[src/rtl/xdiv_unsigned.sv]
// xdiv_unsigned: iterative restoring divider, one quotient bit per clock.
// Fixed latency of BWID_N+1 clocks from the accepting edge, independent of operands.
// A zero divisor takes the same path and raises oDivZero alongside the result.
module xdiv_unsigned #(
  parameter int BWID_N = 16,
  parameter int BWID_D = 16
) (
  input  logic              clk,
  input  logic              rst,
  input  logic              iValid,
  output logic              oReady,
  input  logic [BWID_N-1:0] iN,
  input  logic [BWID_D-1:0] iD,
  output logic              oValid,
  output logic [BWID_N-1:0] oQ,
  output logic [BWID_D-1:0] oR,
  output logic              oDivZero
);

  localparam int CW = $clog2(BWID_N);

  localparam logic [1:0] S_IDLE = 2'd0;
  localparam logic [1:0] S_CALC = 2'd1;
  localparam logic [1:0] S_DONE = 2'd2;

  logic [1:0]        state;
  logic [BWID_N-1:0] dvd;
  logic [BWID_D-1:0] dvs;
  logic [BWID_D:0]   rem;
  logic [CW-1:0]     cnt;
  logic              div_zero;

  logic [BWID_D:0]   shifted;
  logic [BWID_D+1:0] trial;
  logic              borrow;

  // The partial remainder keeps its classic extra top bit, but only the
  // low BWID_D bits feed the next shift; the msb is never needed again.
  logic              unused_rem_msb;
  assign unused_rem_msb = rem[BWID_D];

  assign oReady = (state == S_IDLE);

  // One restoring step: shift in the next dividend bit and try subtracting the divisor.
  always_comb begin
    shifted = {rem[BWID_D-1:0], dvd[BWID_N-1]};
    trial   = {1'b0, shifted} - {2'b00, dvs};
    borrow  = trial[BWID_D+1];
  end

  // Control FSM and working registers; results are registered only when leaving DONE.
  always_ff @(posedge clk) begin
    if (rst) begin
      state    <= S_IDLE;
      dvd      <= '0;
      dvs      <= '0;
      rem      <= '0;
      cnt      <= '0;
      div_zero <= 1'b0;
      oValid   <= 1'b0;
      oQ       <= '0;
      oR       <= '0;
      oDivZero <= 1'b0;
    end else begin
      oValid <= 1'b0;
      case (state)
        S_IDLE: begin
          if (iValid) begin
            dvd      <= iN;
            dvs      <= iD;
            rem      <= '0;
            cnt      <= '0;
            div_zero <= (iD == '0);
            state    <= S_CALC;
          end
        end
        S_CALC: begin
          rem <= borrow ? shifted : trial[BWID_D:0];
          dvd <= {dvd[BWID_N-2:0], ~borrow};
          cnt <= cnt + 1'b1;
          if (cnt == CW'(BWID_N-1)) begin
            state <= S_DONE;
          end
        end
        S_DONE: begin
          oQ       <= dvd;
          oR       <= rem[BWID_D-1:0];
          oDivZero <= div_zero;
          oValid   <= 1'b1;
          state    <= S_IDLE;
        end
        default: begin
          state <= S_IDLE;
        end
      endcase
    end
  end

endmodule

[config.mk]
export PLATFORM = ihp-sg13g2
export DESIGN_NAME = xdiv_unsigned
export DESIGN_NICKNAME = d
export VERILOG_FILES = /design/src/rtl/xdiv_unsigned.sv
export SDC_FILE = /design/constraint.sdc
export NUM_CORES = 1
export LEC_CHECK = 0
export BUFFER_PORTS_ARGS = -buffer_cell sg13g2_buf_2
export CAP_MARGIN = 20
export CORE_MARGIN = 20
export CORE_UTILIZATION = 40
export DETAILED_ROUTE_END_ITERATION = 16
export GPL_ROUTABILITY_DRIVEN = 0
export PLACE_DENSITY = 0.56
export SETUP_SLACK_MARGIN = 0.5
export SYNTH_ARGS = -nofsm -noshare
export SYNTH_HDL_FRONTEND = slang
export SYNTH_SLANG_ARGS = --single-unit
[constraint.sdc]
create_clock -name clk -period 3 [get_ports clk]
set_input_delay 0.6 -clock clk [delete_from_list [all_inputs] [get_ports clk]]
set_output_delay 0.6 -clock clk [all_outputs]
set_load 0.005 [all_outputs]
[ihp-sg13g2_excerpts/config.mk]
# Some lines of ihp-sg13g2/config.mk
# A value set with ?= is a default, which the design's own settings replace.
export DONT_USE_CELLS += \
sg13g2_lgcp_1 \
sg13g2_sighold \
sg13g2_slgcp_1 \
sg13g2_dfrbp_2
export IO_PLACER_V ?= Metal2
export IO_PLACER_H ?= Metal3
export MIN_ROUTING_LAYER    ?= Metal2
export MAX_ROUTING_LAYER    ?= Metal5
[ihp-sg13g2_excerpts/tech.lef]
# Some lines of ihp-sg13g2/lef/sg13g2_tech.lef
LAYER Metal2
  TYPE ROUTING ;
  DIRECTION VERTICAL ;
  PITCH 0.48 ;
  WIDTH 0.20 ;
END Metal2
LAYER Metal3
  TYPE ROUTING ;
  DIRECTION HORIZONTAL ;
  PITCH 0.42 ;
  WIDTH 0.20 ;
END Metal3
LAYER Metal4
  TYPE ROUTING ;
  DIRECTION VERTICAL ;
  PITCH 0.48 ;
  WIDTH 0.20 ;
END Metal4
LAYER Metal5
  TYPE ROUTING ;
  DIRECTION HORIZONTAL ;
  PITCH 0.42 ;
  WIDTH 0.20 ;
END Metal5
# Some lines of ihp-sg13g2/lef/sg13g2_stdcell.lef
SITE CoreSite
  CLASS CORE ;
  SIZE 0.48 BY 3.78 ;
END CoreSite
[ihp-sg13g2_excerpts/setRC.tcl]
# Some lines of ihp-sg13g2/setRC.tcl
# Resistance in kohm and capacitance in pF, per um of wire. Final timing uses extracted values instead.
set_layer_rc -layer Metal2 -resistance 2.53519E-03 -capacitance 1.69121E-04
set_layer_rc -layer Metal3 -resistance 1.54329E-03 -capacitance 1.82832E-04
set_layer_rc -layer Metal4 -resistance 6.31424E-04 -capacitance 1.66454E-04
set_layer_rc -layer Metal5 -resistance 6.84051E-04 -capacitance 8.57431E-05
set_wire_rc -signal -resistance 2.07259E-03 -capacitance 1.73072E-04
set_wire_rc -clock -resistance 2.48603E-03 -capacitance 1.44812E-04
[ihp-sg13g2_excerpts/cells.lib]
/* Excerpt of the cell library that the flow read, with its values unchanged. Cells: for some kinds
   of gate, the type with the most instances after synthesis of run 1. It also covers part of the
   worst setup path after layout of run 1. Some of that path's arcs have their delay table, in full.
   Further tables are examples, with their first few index points only. Everything else is left out.
   */
/* ihp-sg13g2/lib/sg13g2_stdcell_typ_1p20V_25C.lib */
library (sg13g2_stdcell_typ_1p20V_25C) {
  delay_model : table_lookup;
  capacitive_load_unit (1,pf);
  leakage_power_unit : "1pW";
  time_unit : "1ns";
  voltage_unit : "1V";
  nom_temperature : 25;
  nom_voltage : 1.2;
  operating_conditions (sg13g2_stdcell_typ_1p20V_25C) {
    process : 1;
    temperature : 25;
    voltage : 1.2;
  }
  power_lut_template (POWER_7x7ds1) {
    variable_1 : input_transition_time;
    variable_2 : total_output_net_capacitance;
  }
  lu_table_template (TIMING_DELAY_7x7ds1) {
    variable_1 : input_net_transition;
    variable_2 : total_output_net_capacitance;
  }
  power_lut_template (passive_POWER_7x1ds1) {
    variable_1 : input_transition_time;
  }
  cell (sg13g2_a21oi_1) {
    area : 9.072;
    cell_leakage_power : 114.477;
    pin (Y) {
      direction : "output";
      function : "!((A1*A2)+B1)";
      max_capacitance : 0.3;
      timing () {
        related_pin : "A1";
        timing_sense : negative_unate;
        timing_type : combinational;
        cell_fall (TIMING_DELAY_7x7ds1) {
          index_1 ("0.0186, 0.0966, 0.174, 0.3294, 0.6408, 1.263, 2.5074");
          index_2 ("0.001, 0.0234, 0.039, 0.0648, 0.108, 0.18, 0.3");
          values ( \
            "0.0394872, 0.134277, 0.198303, 0.303911, 0.480465, 0.77393, 1.26324", \
            "0.0686326, 0.176287, 0.240891, 0.346468, 0.522885, 0.816986, 1.30587", \
            "0.0868663, 0.213236, 0.281434, 0.38842, 0.564757, 0.85844, 1.34795", \
            "0.112125, 0.271752, 0.351187, 0.467424, 0.647851, 0.941855, 1.43065", \
            "0.147382, 0.359059, 0.459309, 0.598676, 0.801644, 1.10879, 1.59943", \
            "0.194549, 0.483526, 0.615471, 0.796653, 1.04631, 1.40214, 1.92879", \
            "0.256659, 0.649864, 0.832757, 1.07519, 1.40579, 1.85542, 2.48437" \
          );
        }
      }
    }
    pin (A1) {
      direction : "input";
      capacitance : 0.00301392;
    }
    pin (A2) {
      direction : "input";
      capacitance : 0.00304949;
    }
    pin (B1) {
      direction : "input";
      capacitance : 0.00287829;
    }
  }
  cell (sg13g2_buf_1) {
    area : 7.2576;
    pin (X) {
      direction : "output";
      function : "A";
      max_capacitance : 0.3;
      timing () {
        related_pin : "A";
        timing_sense : positive_unate;
        timing_type : combinational;
        cell_fall (TIMING_DELAY_7x7ds1) {
          index_1 ("0.0186, 0.0966, 0.174, 0.3294, 0.6408, 1.263, 2.5074");
          index_2 ("0.001, 0.0234, 0.039, 0.0648, 0.108, 0.18, 0.3");
          values ( \
            "0.0526983, 0.107891, 0.142774, 0.200168, 0.296146, 0.455843, 0.722237", \
            "0.0854813, 0.142136, 0.177085, 0.234525, 0.330515, 0.491617, 0.756459", \
            "0.105421, 0.163464, 0.198522, 0.256115, 0.352066, 0.511884, 0.778005", \
            "0.132725, 0.194589, 0.229552, 0.287209, 0.383192, 0.54323, 0.809102", \
            "0.16867, 0.237272, 0.27227, 0.32979, 0.425438, 0.585066, 0.851331", \
            "0.212305, 0.292907, 0.329177, 0.387075, 0.482603, 0.641712, 0.908017", \
            "0.262584, 0.362418, 0.402889, 0.463657, 0.559591, 0.719389, 0.985341" \
          );
        }
      }
    }
    pin (A) {
      direction : "input";
      capacitance : 0.00226339;
    }
  }
  cell (sg13g2_dfrbpq_1) {
    area : 48.9888;
    cell_leakage_power : 510.516;
    pin (Q) {
      direction : "output";
      function : "IQ";
      max_capacitance : 0.3;
    }
    pin (CLK) {
      direction : "input";
      capacitance : 0.00276968;
      internal_power () {
        rise_power (passive_POWER_7x1ds1) {
          index_1 ("0.0186, 0.0966");
          values ( \
            "0.0110468, 0.0106605" \
          );
        }
      }
    }
    pin (D) {
      direction : "input";
      capacitance : 0.00141962;
    }
    pin (RESET_B) {
      direction : "input";
      capacitance : 0.00508666;
    }
    ff (IQ,IQN) {
      clear : "RESET_B'";
      clocked_on : "CLK";
      next_state : "D";
    }
  }
  cell (sg13g2_nand2_1) {
    area : 7.2576;
    cell_leakage_power : 81.2456;
    pin (Y) {
      direction : "output";
      function : "!(A*B)";
      max_capacitance : 0.3;
      internal_power () {
        related_pin : "B";
        rise_power (POWER_7x7ds1) {
          index_1 ("0.0186, 0.0966, 0.174");
          index_2 ("0.001, 0.0234");
          values ( \
            "0.00191815, 0.00206323", \
            "0.00176814, 0.00192937", \
            "0.00188254, 0.00186873" \
          );
        }
      }
    }
    pin (A) {
      direction : "input";
      capacitance : 0.00288593;
    }
    pin (B) {
      direction : "input";
      capacitance : 0.00297812;
    }
  }
  cell (sg13g2_nor2_1) {
    area : 7.2576;
    cell_leakage_power : 82.9235;
    pin (Y) {
      direction : "output";
      function : "!(A+B)";
      max_capacitance : 0.3;
    }
    pin (A) {
      direction : "input";
      capacitance : 0.00304068;
    }
    pin (B) {
      direction : "input";
      capacitance : 0.00291906;
    }
  }
  cell (sg13g2_o21ai_1) {
    area : 9.072;
    cell_leakage_power : 126.64;
    pin (Y) {
      direction : "output";
      function : "!((A1+A2)*B1)";
      max_capacitance : 0.3;
      timing () {
        related_pin : "A2";
        timing_sense : negative_unate;
        timing_type : combinational;
        cell_rise (TIMING_DELAY_7x7ds1) {
          index_1 ("0.0186, 0.0966, 0.174, 0.3294, 0.6408, 1.263, 2.5074");
          index_2 ("0.001, 0.0234, 0.039, 0.0648, 0.108, 0.18, 0.3");
          values ( \
            "0.0584838, 0.216364, 0.323736, 0.501108, 0.797254, 1.29094, 2.11355", \
            "0.0878974, 0.251992, 0.359716, 0.537206, 0.834034, 1.32767, 2.1505", \
            "0.108542, 0.286795, 0.394957, 0.572486, 0.869307, 1.3633, 2.186", \
            "0.138326, 0.351492, 0.466028, 0.646014, 0.942668, 1.43697, 2.25916", \
            "0.182284, 0.454787, 0.590403, 0.787454, 1.09313, 1.58775, 2.4096", \
            "0.246029, 0.602823, 0.773941, 1.01491, 1.36082, 1.8818, 2.7062", \
            "0.341258, 0.812032, 1.03885, 1.34698, 1.78162, 2.39048, 3.28783" \
          );
        }
      }
    }
    pin (A1) {
      direction : "input";
      capacitance : 0.00337155;
    }
    pin (A2) {
      direction : "input";
      capacitance : 0.0033406;
    }
    pin (B1) {
      direction : "input";
      capacitance : 0.00320963;
    }
  }
}
Word level (Yosys, flattened, before mapping)
Index checks and enable logic that the tools add are counted.
{"block": "word_totals", "output_inout_bits": 35, "ff_bits": 89}
{"block": "classes", "bitwise": 1, "mux": 11, "addsub": 2, "n_eq_ne": 5, "reduce_logical": 6}
{"cell": "16-bit one-hot mux with 2 select lines", "count": 2}
{"cell": "16-bit 2-to-1 mux", "count": 3}
{"cell": "17-bit by 16-bit subtractor with 18-bit output", "count": 1}
{"cell": "16-bit zero test", "count": 1}
{"cell": "4-bit one-hot mux with 2 select lines", "count": 1}
{"cell": "2-bit AND reduction", "count": 3}
{"cell": "4-bit by 1-bit adder with 4-bit output (second input constant)", "count": 1}
{"cell": "4-bit == test (second input constant)", "count": 1}
{"cell": "2-bit 2-to-1 mux", "count": 2}
{"cell": "4-bit 2-to-1 mux", "count": 1}
{"cell": "2-bit != test (second input constant)", "count": 2}
{"cell": "2-bit one-hot mux with 2 select lines", "count": 1}
{"cell": "2-bit by 1-bit == test with 1-bit output (second input constant)", "count": 1}
{"cell": "2-bit == test (second input constant)", "count": 1}
{"cell": "2-bit zero test", "count": 1}
{"cell": "2-bit nonzero test", "count": 1}
{"cell": "1-bit 2-to-1 mux", "count": 1}
{"cell": "1-bit inverter", "count": 1}

Depth between registers and ports, before layout
Gate-level depths: netlist of run 1.
{"block": "logic_depth", "ltp_word": 3, "ltp_mapped": 12, "mapped_depth_nobuf": 10}

Worst setup path before layout of run 1
No wires, ideal clock.
{"block": "synth_timing", "kind": "register -> register", "start": "reg rem[6]", "end": "reg rem[11]", "path_buffers": 2, "t_required_ps": 2881, "arrival_ps": 1697, "path_slack_ps": 1185, "stages_incl_launch_ff": 13, "path_cell_list": "dfrbpq_1 buf_8 xnor2_1 nand4_1 or4_1 or3_1 a21oi_1 a221oi_1 a221oi_1 buf_8 o21ai_1 xnor2_1 a21o_1"}
{"block": "synth_between", "elab_chain_len": 3}
{"element": "start: declaration", "line_no": "29", "text": "logic [BWID_D:0] rem;"}
{"element": "start signal: assignment", "line_no": "78", "text": "rem <= borrow ? shifted : trial[BWID_D:0];"}
{"element": "17-bit by 16-bit subtractor with 18-bit output", "line_no": "47", "text": "trial = {1'b0, shifted} - {2'b00, dvs};"}
{"element": "16-bit 2-to-1 mux", "line_no": "78"}
{"element": "16-bit one-hot mux with 2 select lines", "line_no": "66", "text": "case (state)"}
No other way between the ends.
A chain may end at the register's enable or synchronous reset.

Final worst setup path of run 1
{"block": "layout_timing", "start": "reg dvd[15]", "end": "reg rem[5]"}
{"block": "layout_between", "elab_chain_len": 3}
{"element": "start: declaration", "line_no": "27", "text": "logic [BWID_N-1:0] dvd;"}
{"element": "start signal: assignment", "line_no": "69", "text": "dvd <= iN;"}
{"element": "start signal: assignment", "line_no": "79", "text": "dvd <= {dvd[BWID_N-2:0], ~borrow};"}
{"element": "17-bit by 16-bit subtractor with 18-bit output", "line_no": "47"}
{"element": "16-bit 2-to-1 mux", "line_no": "78"}
{"element": "16-bit one-hot mux with 2 select lines", "line_no": "66"}
No other way between the ends.

Cells and area after synthesis of run 1, for the excerpt's cell types
{"cell_type": "nand2_1", "count": 120, "area_um2": 870.9}
{"cell_type": "dfrbpq_1", "count": 89, "area_um2": 4360.0}
{"cell_type": "a21oi_1", "count": 63, "area_um2": 571.5}
{"cell_type": "nor2_1", "count": 52, "area_um2": 377.4}
{"cell_type": "o21ai_1", "count": 33, "area_um2": 299.4}
{"cell_type": "buf_1", "count": 33, "area_um2": 239.5}
{"cell_type": "other types (27)", "count": 212, "area_um2": 2383.8}
{"cell_type": "total", "count": 602, "area_um2": 9102.5}

Cell delays on the worst setup path of the routed design of run 1
With extracted wires. A load is pins plus wire; the timer also models wire resistance, so a delay can differ from the table's value at that load.
{"block": "layout_launch", "kind": "register -> register", "launch_clk_at_ns": 0.2924}
{"cell_type": "dfrbpq_1", "arc": "CLK->Q", "edges": "rise->fall", "input_wire_delay_ns": 0.0000, "input_transition_ns": 0.0284, "load_cap_pF": 0.0214, "arc_delay_ns": 0.2089}
{"cell_type": "nand2b_1", "arc": "A_N->Y", "edges": "fall->fall", "input_wire_delay_ns": 0.0002, "input_transition_ns": 0.0734, "load_cap_pF": 0.0360, "arc_delay_ns": 0.2335}
{"cell_type": "o21ai_1", "arc": "A2->Y", "edges": "fall->rise", "input_wire_delay_ns": 0.0003, "input_transition_ns": 0.2128, "load_cap_pF": 0.0157, "arc_delay_ns": 0.2387}
{"cell_type": "a21o_1", "arc": "A1->X", "edges": "rise->rise", "input_wire_delay_ns": 0.0001, "input_transition_ns": 0.2048, "load_cap_pF": 0.0217, "arc_delay_ns": 0.2159}
{"cell_type": "or3_1", "arc": "A->X", "edges": "rise->rise", "input_wire_delay_ns": 0.0004, "input_transition_ns": 0.1010, "load_cap_pF": 0.0109, "arc_delay_ns": 0.1370}
{"cell_type": "a21oi_1", "arc": "A1->Y", "edges": "rise->fall", "input_wire_delay_ns": 0.0001, "input_transition_ns": 0.0552, "load_cap_pF": 0.0042, "arc_delay_ns": 0.0674}
{"cell_type": "a221oi_1", "arc": "C1->Y", "edges": "fall->rise", "input_wire_delay_ns": 0.0000, "input_transition_ns": 0.0585, "load_cap_pF": 0.0149, "arc_delay_ns": 0.1798}
{"cell_type": "a221oi_1", "arc": "B1->Y", "edges": "rise->fall", "input_wire_delay_ns": 0.0002, "input_transition_ns": 0.2437, "load_cap_pF": 0.0276, "arc_delay_ns": 0.2666}
{"cell_type": "buf_1", "arc": "A->X", "edges": "fall->fall", "input_wire_delay_ns": 0.0001, "input_transition_ns": 0.2160, "load_cap_pF": 0.0445, "arc_delay_ns": 0.2188}
{"cell_type": "o21ai_1", "arc": "A1->Y", "edges": "fall->rise", "input_wire_delay_ns": 0.0008, "input_transition_ns": 0.1436, "load_cap_pF": 0.0061, "arc_delay_ns": 0.1441}
{"cell_type": "xnor2_1", "arc": "B->Y", "edges": "rise->rise", "input_wire_delay_ns": 0.0001, "input_transition_ns": 0.1070, "load_cap_pF": 0.0044, "arc_delay_ns": 0.1137}
{"cell_type": "a21o_1", "arc": "A2->X", "edges": "rise->rise", "input_wire_delay_ns": 0.0000, "input_transition_ns": 0.0785, "load_cap_pF": 0.0056, "arc_delay_ns": 0.1248}
{"block": "layout_path_end", "arrival_ns": 2.4440, "t_required_ns": 3.1892, "path_slack_ns": 0.7452}

==> impl_metrics.yaml, run 1 <==
drt:
  via_per_inst: 5.45
  vias: 4216
  ant_nets: 0
  drtIter0Drc: 162
  firstDrtPassIters: 4
  wl_metal2_mm: 10.1
  totalWireLength_mm: 18.6
  drc: 0
  wl_metal3_mm: 8.12
  wl_metal4_um: 371
  routedWlPerCell_um: 24.1
run:
  maxCapViolCount: 0
critical_path:
  critPathCaptureType: "register"
  worstSetupStartpointType: "register"
  required_ns: 3.19
  critPathMaxFanout: 8
  worstSetupPathType: "register to register"
  worstPathArrival_ns: 2.44
final_layout:
  final_nets: 803
  final_layout_size_suffix_gt1_share_pct: 11.8
  diodes: 0
  areaGrowthSynthToFinish_pct: 20.8
cts:
  insertion_delay_ns: 0.31
  root_buffer: "buf_8"
  cts_max_path_buffers: 2
  h-tree-depth: 4
  clkTransAtPathRegs_ns: 0.03
  cts_tree: "built"
  clkSinkCount: 89
  post_cts_resized: 0
  ctsHoldBuffers: 0
  postCtsSetupRepairBufs: 0
  cts-buffers-inserted: 17
sta:
  final-hold-violation-count: 0
  finalSetupTns_ns: 0
  drv_slew: 0
  worst_slack_ns: 0.745
  fmax_mhz: 444
  drv_fanout: 1
  whs_ns: 0.295
  finalCritPeriodShare_pct: 75.2
  skew_ns: 0.0156
  setup_viol: 0
  rsz0062_at_grt: "false"
  relSlewSlack_pct: 84.0
  min_period_ns: 2.25
  tightest_slew_ns: 0.402
floorplanning:
  initial_core_util_pct: 41.1
  coreArea_um2: 22100
  nWellTaps: 0
  die_h_um: 191
  rows: 39
  die_w_um: 191
  io-pin-count: 70
  dieArea_um2: 36400
pwr:
  powerDensity_nw_per_um2: 299
  peakVddDrop_mv: 5.71
  total_power_mw: 3.29
  p_leak_nw: 739
logic_synthesis:
  yosysSeqAreaShare_pct: 47.9
  synth_commonest_cells: "nand2_1 (120), dfrbpq_1 (89), a21oi_1 (63), nor2_1 (52)"
  synth-seq-cells: 89
  synth_most_common_cell: "nand2_1"
  synthCells: 602
  synth_area_leaders: "dfrbpq_1 (48%), nand2_1 (9.6%), a21oi_1 (6.3%)"
  synth_ff_type: "dfrbpq_1"
  syn_area_per_cell_um2: 15.1
  synth.top_cell.area_share_pct: 47.9
  yosys.area.top_type: "dfrbpq_1"
  synthesis.area_um2: 9100
  synth.distinct_cells: 33
  ys_warn_count: 1
grt:
  grtUsageTotal_pct: 7.12
  grt_first_pass_wirelength_mm: 29.4
  grt_antenna_before_repair: 0
  grt_pass1_vias: 4466
  grt_overflow_total: 0
  grt_max_degree: 17
run_status:
  outcome: "finished, violations left"
  violations: "max-fanout violations"
placement:
  dp_slack_ns: 0.788
  io_buffers: 69
  hpwl_mm: 14.7
hold_path:
  hp-class: "register to register"
-- area by class of cell --
| cell class | instances | area, um^2 |
|---|---|---|
| Clock inverter | 7 | 38.1 |
| Timing Repair Buffer | 105 | 887 |
| Inverter | 20 | 109 |
| Sequential cell | 89 | 4360 |
| Fill cell | 1343 | 11100 |
| Tie cell | 89 | 646 |
| Multi-Input combinational cell | 446 | 4210 |
| Clock buffer | 17 | 749 |
-- path summary, 6_finish.rpt --
path	slack, ns	cells past startpoint	start	endpoint
worst min register to register	0.29	2	oR[5]	oR[5]
worst max register to register	0.75	11	dvd[15]	rem[5]
worst max-delay path	0.75	11	dvd[15]	rem[5]
worst min-delay path	0.29	2	oR[5]	oR[5]
-- power by group --
| group | total (mW) | internal [mW] | switching, mW |
|---|---|---|---|
| Clock | 1.18 | 0.806 | 0.378 |
| Sequential | 1.71 | 1.67 | 0.0394 |
| Combinational | 0.397 | 0.164 | 0.233 |
| Total | 3.29 | 2.64 | 0.650 |
-- critical path, stage by stage, from the launching register on --
cell and delay, ns:
dfrbpq_1 0.21, nand2b_1 0.23, o21ai_1 0.24, a21o_1 0.22
or3_1 0.14, a21oi_1 0.07, a221oi_1 0.18, a221oi_1 0.27
buf_1 0.22, o21ai_1 0.14, xnor2_1 0.11, a21o_1 0.12
-- logic make-up (layout without fill, tap and decap cells) --
| logic type | Yosys count | count (layout) | synth area share (%) |
|---|---|---|---|
| buffers and inverters | 66 | 149 | 5.76 |
| multiplexers | 15 | 15 | 2.99 |
| flip-flops | 89 | 89 | 47.9 |
| AND/OR/NAND/NOR | 280 | 280 | 25.6 |
| other | 1 | 89 | 0.0797 |
| XOR/XNOR | 26 | 26 | 4.15 |
| AO/OA/AOI/OAI | 125 | 125 | 13.6 |
-- registers in the layout, indices dropped and copies added, names as in the netlist --
| name | cells |
|---|---|
| dvd | 16 |
| dvs | 16 |
| oQ | 16 |
| oR | 16 |
| rem | 16 |
| cnt | 4 |
| state | 2 |
| div_zero | 1 |
| oDivZero | 1 |
| oValid | 1 |
-- layer usage --
| metal | vias to the layer above | global-route usage (%) | part of all wire (%) |
|---|---|---|---|
| Metal5 | - | 0 | 0 |
| Metal4 | 0 | 0.0370 | 2.0 |
| Metal3 | 49 | 11.2 | 44 |
| Metal2 | 1844 | 18.0 | 54 |
| Metal1 | 2323 | - | - |
-- cell usage in the layout, fill, tap and decap left out, drive strengths merged, types with 3 or more instances in the layout --
cell type | synthesis | final
and2 | 18 | 18
and3 | 3 | 3
buf | 46 | 122
a21oi | 64 | 64
nand2b | 13 | 13
nand2 | 121 | 121
nand4 | 6 | 6
or4 | 5 | 5
o21ai | 33 | 33
xnor2 | 21 | 21
inv | 20 | 27
tiehi | 1 | 89
nor4 | 8 | 8
nor3 | 24 | 24
xor2 | 5 | 5
a22oi | 8 | 8
or3 | 3 | 3
nor2 | 53 | 53
a21o | 16 | 16
nand3 | 9 | 9
dfrbpq | 89 | 89
mux2 | 15 | 15
a221oi | 4 | 4
nor2b | 15 | 15
-- per-stage QoR --
stage	cells	utilization, %	cell area, um^2
floorplan	690	-	9740
global placement	749	46.1	10200
detailed placement	749	46.1	10200
CTS	773	49.7	11000
global route	773	49.7	11000
finish	773	49.7	11000
No activity file was read; power rests on OpenSTA's default activity.
==> run 2, diff against run 1 <==
--- a/config.mk
+++ b/config.mk
@@ -5,13 +5,14 @@
 export SDC_FILE = /design/constraint.sdc
 export NUM_CORES = 1
 export LEC_CHECK = 0
+export ABC_AREA = 1
 export BUFFER_PORTS_ARGS = -buffer_cell sg13g2_buf_2
 export CAP_MARGIN = 20
 export CORE_MARGIN = 20
 export CORE_UTILIZATION = 40
 export DETAILED_ROUTE_END_ITERATION = 16
 export GPL_ROUTABILITY_DRIVEN = 0
-export PLACE_DENSITY = 0.56
+export PLACE_DENSITY = 0.57
 export SETUP_SLACK_MARGIN = 0.5
 export SYNTH_ARGS = -nofsm -noshare
 export SYNTH_HDL_FRONTEND = slang
==> constraint.sdc (replaced) <==
create_clock -name clk -period 2.08 [get_ports clk]
set_input_delay 0.416 -clock clk [delete_from_list [all_inputs] [get_ports clk]]
set_output_delay 0.416 -clock clk [all_outputs]
set_load 0.005 [all_outputs]
==> run 2 against run 1 <==
Sequential power rose by 50%; critical path depth rose by 14; critical endpoint is now rem[3]; the flow still finishes with violations (max-fanout violations); register-to-register slack got worse by 0.68 ns; synthesized cell count fell by 8.0%; area after synthesis fell by 9.0%; largest power group unchanged; cell count rose by 9.2%; non-clock buffer count rose by 98; global-route usage fell by 0.16 points; worst setup slack got worse by 0.68 ns.
==> impl_metrics.yaml, run 2 <==
logic_synthesis:
  synth.top_cell.area_share_pct: 52.6
  synth_area_leaders: "dfrbpq_1 (53%), a21oi_1 (12%), o21ai_1 (9.7%)"
  synth_commonest_cells: "a21oi_1 (106), dfrbpq_1 (89), o21ai_1 (89), inv_1 (66), nor2_1 (48)"
  yosys.area.top_type: "dfrbpq_1"
  yosysSeqAreaShare_pct: 52.6
  synth_ff_type: "dfrbpq_1"
  synth_most_common_cell: "a21oi_1"
  synthCells: 554
  synth-seq-cells: 89
  ys_warn_count: 1
  syn_area_per_cell_um2: 15.0
  synthesis.area_um2: 8280
  synth.distinct_cells: 23
critical_path:
  rr_endpoint: "rem[3]"
  crit_end: "rem[3]"
  worstSetupStartpointType: "register"
  worstSetupPathType: "register to register"
  worstPathArrival_ns: 2.19
  cp-startpoint: "dvs[1]"
  r2r-start: "dvs[1]"
  ff2ff_setup_slack_ns: 0.07
  critPathMaxStageDelay_ns: 0.19
  r2r_cells: 25
  critPathMaxFanout: 2
  slowest_stage: "dfrbpq_2"
  required_ns: 2.26
  critPathCaptureType: "register"
placement:
  dp_slack_ns: 0.146
  hpwl_mm: 12.4
  placed_cell_area_um2: 9670
  dpl.cell_count: 730
  io_buffers: 69
cts:
  clkSinkCount: 89
  cts_max_path_buffers: 2
  ctsHoldBuffers: 0
  cts-buffers-inserted: 17
  root_buffer: "buf_8"
  insertion_delay_ns: 0.30
  h-tree-depth: 4
  cts_tree: "built"
  clkTransAtPathRegs_ns: 0.03
final_layout:
  final_common_cell: "buf_1"
  layout_common_cells: "buf_1 (117), a21oi_1 (105), o21ai_1 (89), tiehi (89), buf_2 (89)"
  areaGrowthSynthToFinish_pct: 36.3
  final_layout_size_suffix_gt1_share_pct: 17.5
  final_core_util_pct: 56.2
  stdcell_count: 844
  stdcell_area_um2: 11300
  multi_input_area_um2: 3340
  diodes: 0
  final_nets: 867
  register_area_um2: 4370
  nFillCells: 1174
sta:
  fmax_mhz: 497
  rsz0062_at_grt: "true"
  finalCritPeriodShare_pct: 96.7
  relSlewSlack_pct: 86.3
  skew_ns: 0.00623
  tightest_slew_ns: 0.344
  worst_slack_ns: 0.0688
  final-hold-violation-count: 0
  drv_fanout: 1
  drv_slew: 0
  setup_viol: 0
  whs_ns: 0.291
  min_period_ns: 2.01
  finalSetupTns_ns: 0
grt:
  grt_first_pass_wirelength_mm: 26.9
  grt_overflow_total: 0
  grt_pass1_vias: 4431
  grt_antenna_before_repair: 0
  grtUsageTotal_pct: 6.96
  grt_max_degree: 17
run_status:
  outcome: "finished, violations left"
  violations: "max-fanout violations"
pwr:
  total_power_mw: 5.76
  powerDensity_nw_per_um2: 510
  peakVddDrop_mv: 9.28
  p_leak_nw: 605
drt:
  totalWireLength_mm: 17.1
  ant_nets: 0
  vias: 4383
  drc: 0
  firstDrtPassIters: 5
  routedWlPerCell_um: 20.3
  via_per_inst: 5.19
  drtIter0Drc: 271
floorplanning:
  io-pin-count: 70
  die_w_um: 184
  coreArea_um2: 20100
  rows: 37
  initial_core_util_pct: 41.3
  nWellTaps: 0
  die_h_um: 184
  dieArea_um2: 33800
hold_path:
  hp-class: "register to register"
run:
  maxCapViolCount: 0
[run 2: cell types whose count changed in the layout (fill, tap and decap cells not counted), moves of 19 or more]
cell / delta
nor3_1: -19
inv_1: +45
nand2_2: +20
o21ai_1: +56
nand2_1: -89
buf_1: +81
buf_2: +20
a21oi_1: +42
[run 2: where the power goes]
part | total, mW | switching, mW | internal, mW
Sequential | 2.56 | 0.0671 | 2.49
Clock | 1.75 | 0.548 | 1.20
Combinational | 1.45 | 0.746 | 0.709
Total | 5.76 | 1.36 | 4.40
[run 2: timing repair]
item | CTS | global route
pin swaps | 11 | 10
endpoints found under the setup margin | 17 | 17
setup buffers | 76 | 7
resized for setup | 22 | 21
endpoints found under the hold margin | 0 | 0
[run 2: worst max-delay path: cells and delay by family (launching register included)]
kind / cells / cell delay, ns
buffers and inverters: 17 / 1.13
AO/OA/AOI/OAI: 3 / 0.25
AND/OR/NAND/NOR: 4 / 0.23
flip-flops: 1 / 0.19
XOR/XNOR: 1 / 0.09
[run 2: cell families after synthesis]
family,Yosys count,synth area share [%]
AOI/OAI and AO/OA,196,21.5
xor gates and xnor gates,16,2.80
buffers and inverters,100,7.75
DFF,89,52.6
other,1,0.0876
and+or+nand+nor,152,15.2
[run 2: layout make-up]
cell class / instances / share of cell area, %
inverter: 68 / 3.36
clock inverter: 7 / 0.338
sequential: 89 / 38.7
clock buffer: 24 / 7.09
timing repair buffer: 203 / 15.3
multi-input combinational: 364 / 29.6
tie: 89 / 5.72
[run 2: layer usage]
metal	routed length, um	GRT usage (%)	vias to the layer above
Metal1	-	-	2385
Metal4	641	0.0806	2
Metal5	2	0	-
Metal2	9240	17.7	1878
Metal3	7230	10.8	118
[run 2: worst min-delay path by stage]
stage | startpoint | depth (start not counted) | end
final | div_zero | 2 | oDivZero
after global routing | iD[13] | 3 | dvs[13]
after CTS | iD[11] | 3 | dvs[11]
after detailed placement | cnt[1] | 2 | cnt[1]
after global placement | cnt[1] | 2 | cnt[1]
after floorplan | cnt[1] | 2 | cnt[1]
==> run 3, diff against run 2 <==
--- a/config.mk
+++ b/config.mk
@@ -8,6 +8,7 @@
 export ABC_AREA = 1
 export BUFFER_PORTS_ARGS = -buffer_cell sg13g2_buf_2
 export CAP_MARGIN = 20
+export CORE_ASPECT_RATIO = 1.1
 export CORE_MARGIN = 20
 export CORE_UTILIZATION = 40
 export DETAILED_ROUTE_END_ITERATION = 16
==> constraint.sdc (replaced) <==
create_clock -name clk -period 2.3 [get_ports clk]
set_input_delay 0.46 -clock clk [delete_from_list [all_inputs] [get_ports clk]]
set_output_delay 0.46 -clock clk [all_outputs]
set_load 0.005 [all_outputs]
==> run 3 against run 2 <==
The run still ends with max-fanout violations unresolved; sequential power fell by 9.4%; clock-buffer cell count shrank 7; via count down 3.4%; clock power is 13% lower; flip-flop and latch count is the same; fmax rose by 0.15%; die area hardly changed.
==> impl_metrics.yaml, run 3 (synthesis results as in run 2) <==
run_status:
  outcome: "finished, violations left"
  violations: "max-fanout violations"
drt:
  firstDrtPassIters: 4
  routedWlPerCell_um: 21.0
  wl_metal2_mm: 9.36
  via_per_inst: 5.27
  wl_metal4_um: 433
  totalWireLength_mm: 16.9
  drc: 0
  top_layer_used: "Metal5"
  wl_metal3_mm: 7.11
  ant_nets: 0
  vias: 4234
  drtIter0Drc: 229
critical_path:
  critPathMaxFanout: 2
  r2r_cells: 25
  critPathCaptureType: "register"
  worstPathArrival_ns: 2.18
  worstSetupPathType: "register to register"
  required_ns: 2.48
  worstSetupStartpointType: "register"
pwr:
  powerDensity_nw_per_um2: 453
  p_leak_nw: 635
  total_power_mw: 4.95
  peakVddDrop_mv: 11.0
final_layout:
  final_core_util_pct: 54.2
  final_layout_size_suffix_gt1_share_pct: 15.2
  final_nets: 834
  layout_common_cells: "a21oi_1 (104), buf_1 (90), o21ai_1 (89), tiehi (89), dfrbpq_1 (85)"
  stdcell_count: 804
  diodes: 0
  areaGrowthSynthToFinish_pct: 31.9
  final_common_cell: "a21oi_1"
placement:
  hpwl_mm: 12.8
  io_buffers: 69
  dpl.cell_count: 728
cts:
  h-tree-depth: 4
  cts_max_path_buffers: 2
  clkTransAtPathRegs_ns: 0.03
  cts_tree: "built"
  root_buffer: "buf_8"
  ctsHoldBuffers: 0
  cts-buffers-inserted: 17
  clkSinkCount: 89
  insertion_delay_ns: 0.30
sta:
  tightest_slew_ns: 0.370
  finalSetupTns_ns: 0
  final-hold-violation-count: 0
  relSlewSlack_pct: 85.3
  min_period_ns: 2.01
  skew_ns: 0.00367
  finalCritPeriodShare_pct: 87.3
  drv_fanout: 1
  setup_viol: 0
  fmax_mhz: 498
  drv_slew: 0
  rsz0062_at_grt: "true"
grt:
  grt_pass1_vias: 4292
  grt_antenna_before_repair: 0
  grt_max_degree: 17
  grtUsageTotal_pct: 7.01
  grt_overflow_total: 0
  grt_first_pass_wirelength_mm: 26.8
floorplanning:
  io-pin-count: 70
  nWellTaps: 0
  die_h_um: 191
  initial_core_util_pct: 41.1
  dieArea_um2: 33800
  rows: 39
  die_w_um: 177
  coreArea_um2: 20200
hold_path:
  min_path_cells: 2
  hp-class: "register to register"
run:
  maxCapViolCount: 0
-- run 3: critical path: stages (launching register included) --
cell and delay (ns):
dfrbpq_2 0.18, inv_2 0.04, nor2_2 0.04, o21ai_1 0.11, buf_1 0.09, nand2_1 0.06, nand2_2 0.05, nand2_2 0.05
nand3_1 0.06, nand3_1 0.14, buf_1 0.10, buf_1 0.06, buf_1 0.07, buf_1 0.07, buf_1 0.06, buf_1 0.07
buf_1 0.07, buf_1 0.06, buf_1 0.07, buf_2 0.08, buf_1 0.07, buf_1 0.06, nand2b_1 0.06, a21oi_2 0.06
o21ai_1 0.05, nand2_1 0.07
-- run 3: what timing repair did --
action | 4_1_cts | 5_1_grt
gates cloned | 0 | 0
pin swaps | 3 | 5
setup buffers | 41 | 11
setup endpoints to repair | 17 | 17
resized for setup | 16 | 9
-- run 3: per-stage QoR --
stage | hold slack [ns] | worst slack [ns] | cell area, um^2
floorplan | 0.264 | 0.648 | 8920
global placement | 0.276 | 0.383 | 9640
detailed placement | 0.279 | 0.319 | 9640
CTS | 0.287 | 0.500 | 10800
global route | 0.311 | 0.127 | 10900
finish | 0.283 | 0.292 | 10900
-- run 3: routing by layer --
layer,vias to the layer above,GRT usage [%]
Metal5,-,0
Metal4,2,0.0269
Metal3,84,10.7
Metal2,1829,18.2
Metal1,2319,-
-- run 3: final timing paths --
check        startpoint  endpoint  slack (ns)
max              dvs[0]    rem[5]        0.29
min            div_zero  oDivZero        0.28
max reg2reg      dvs[0]    rem[5]        0.29
min reg2reg    div_zero  oDivZero        0.28
-- run 3: cell type report --
| type | instances | area [um^2] |
|---|---|---|
| clock buffer | 17 | 749 |
| clock inverter | 7 | 38.1 |
| fill | 1160 | 9240 |
| inverter | 68 | 379 |
| multi-input combinational | 364 | 3290 |
| sequential | 89 | 4370 |
| tie | 89 | 646 |
| timing repair buffer | 170 | 1450 |
-- run 3: power by group --
part	internal (mW)	switching, mW	total [mW]
Clock	1.05	0.483	1.53
Sequential	2.25	0.0657	2.32
Combinational	0.513	0.588	1.10
Total	3.81	1.14	4.95
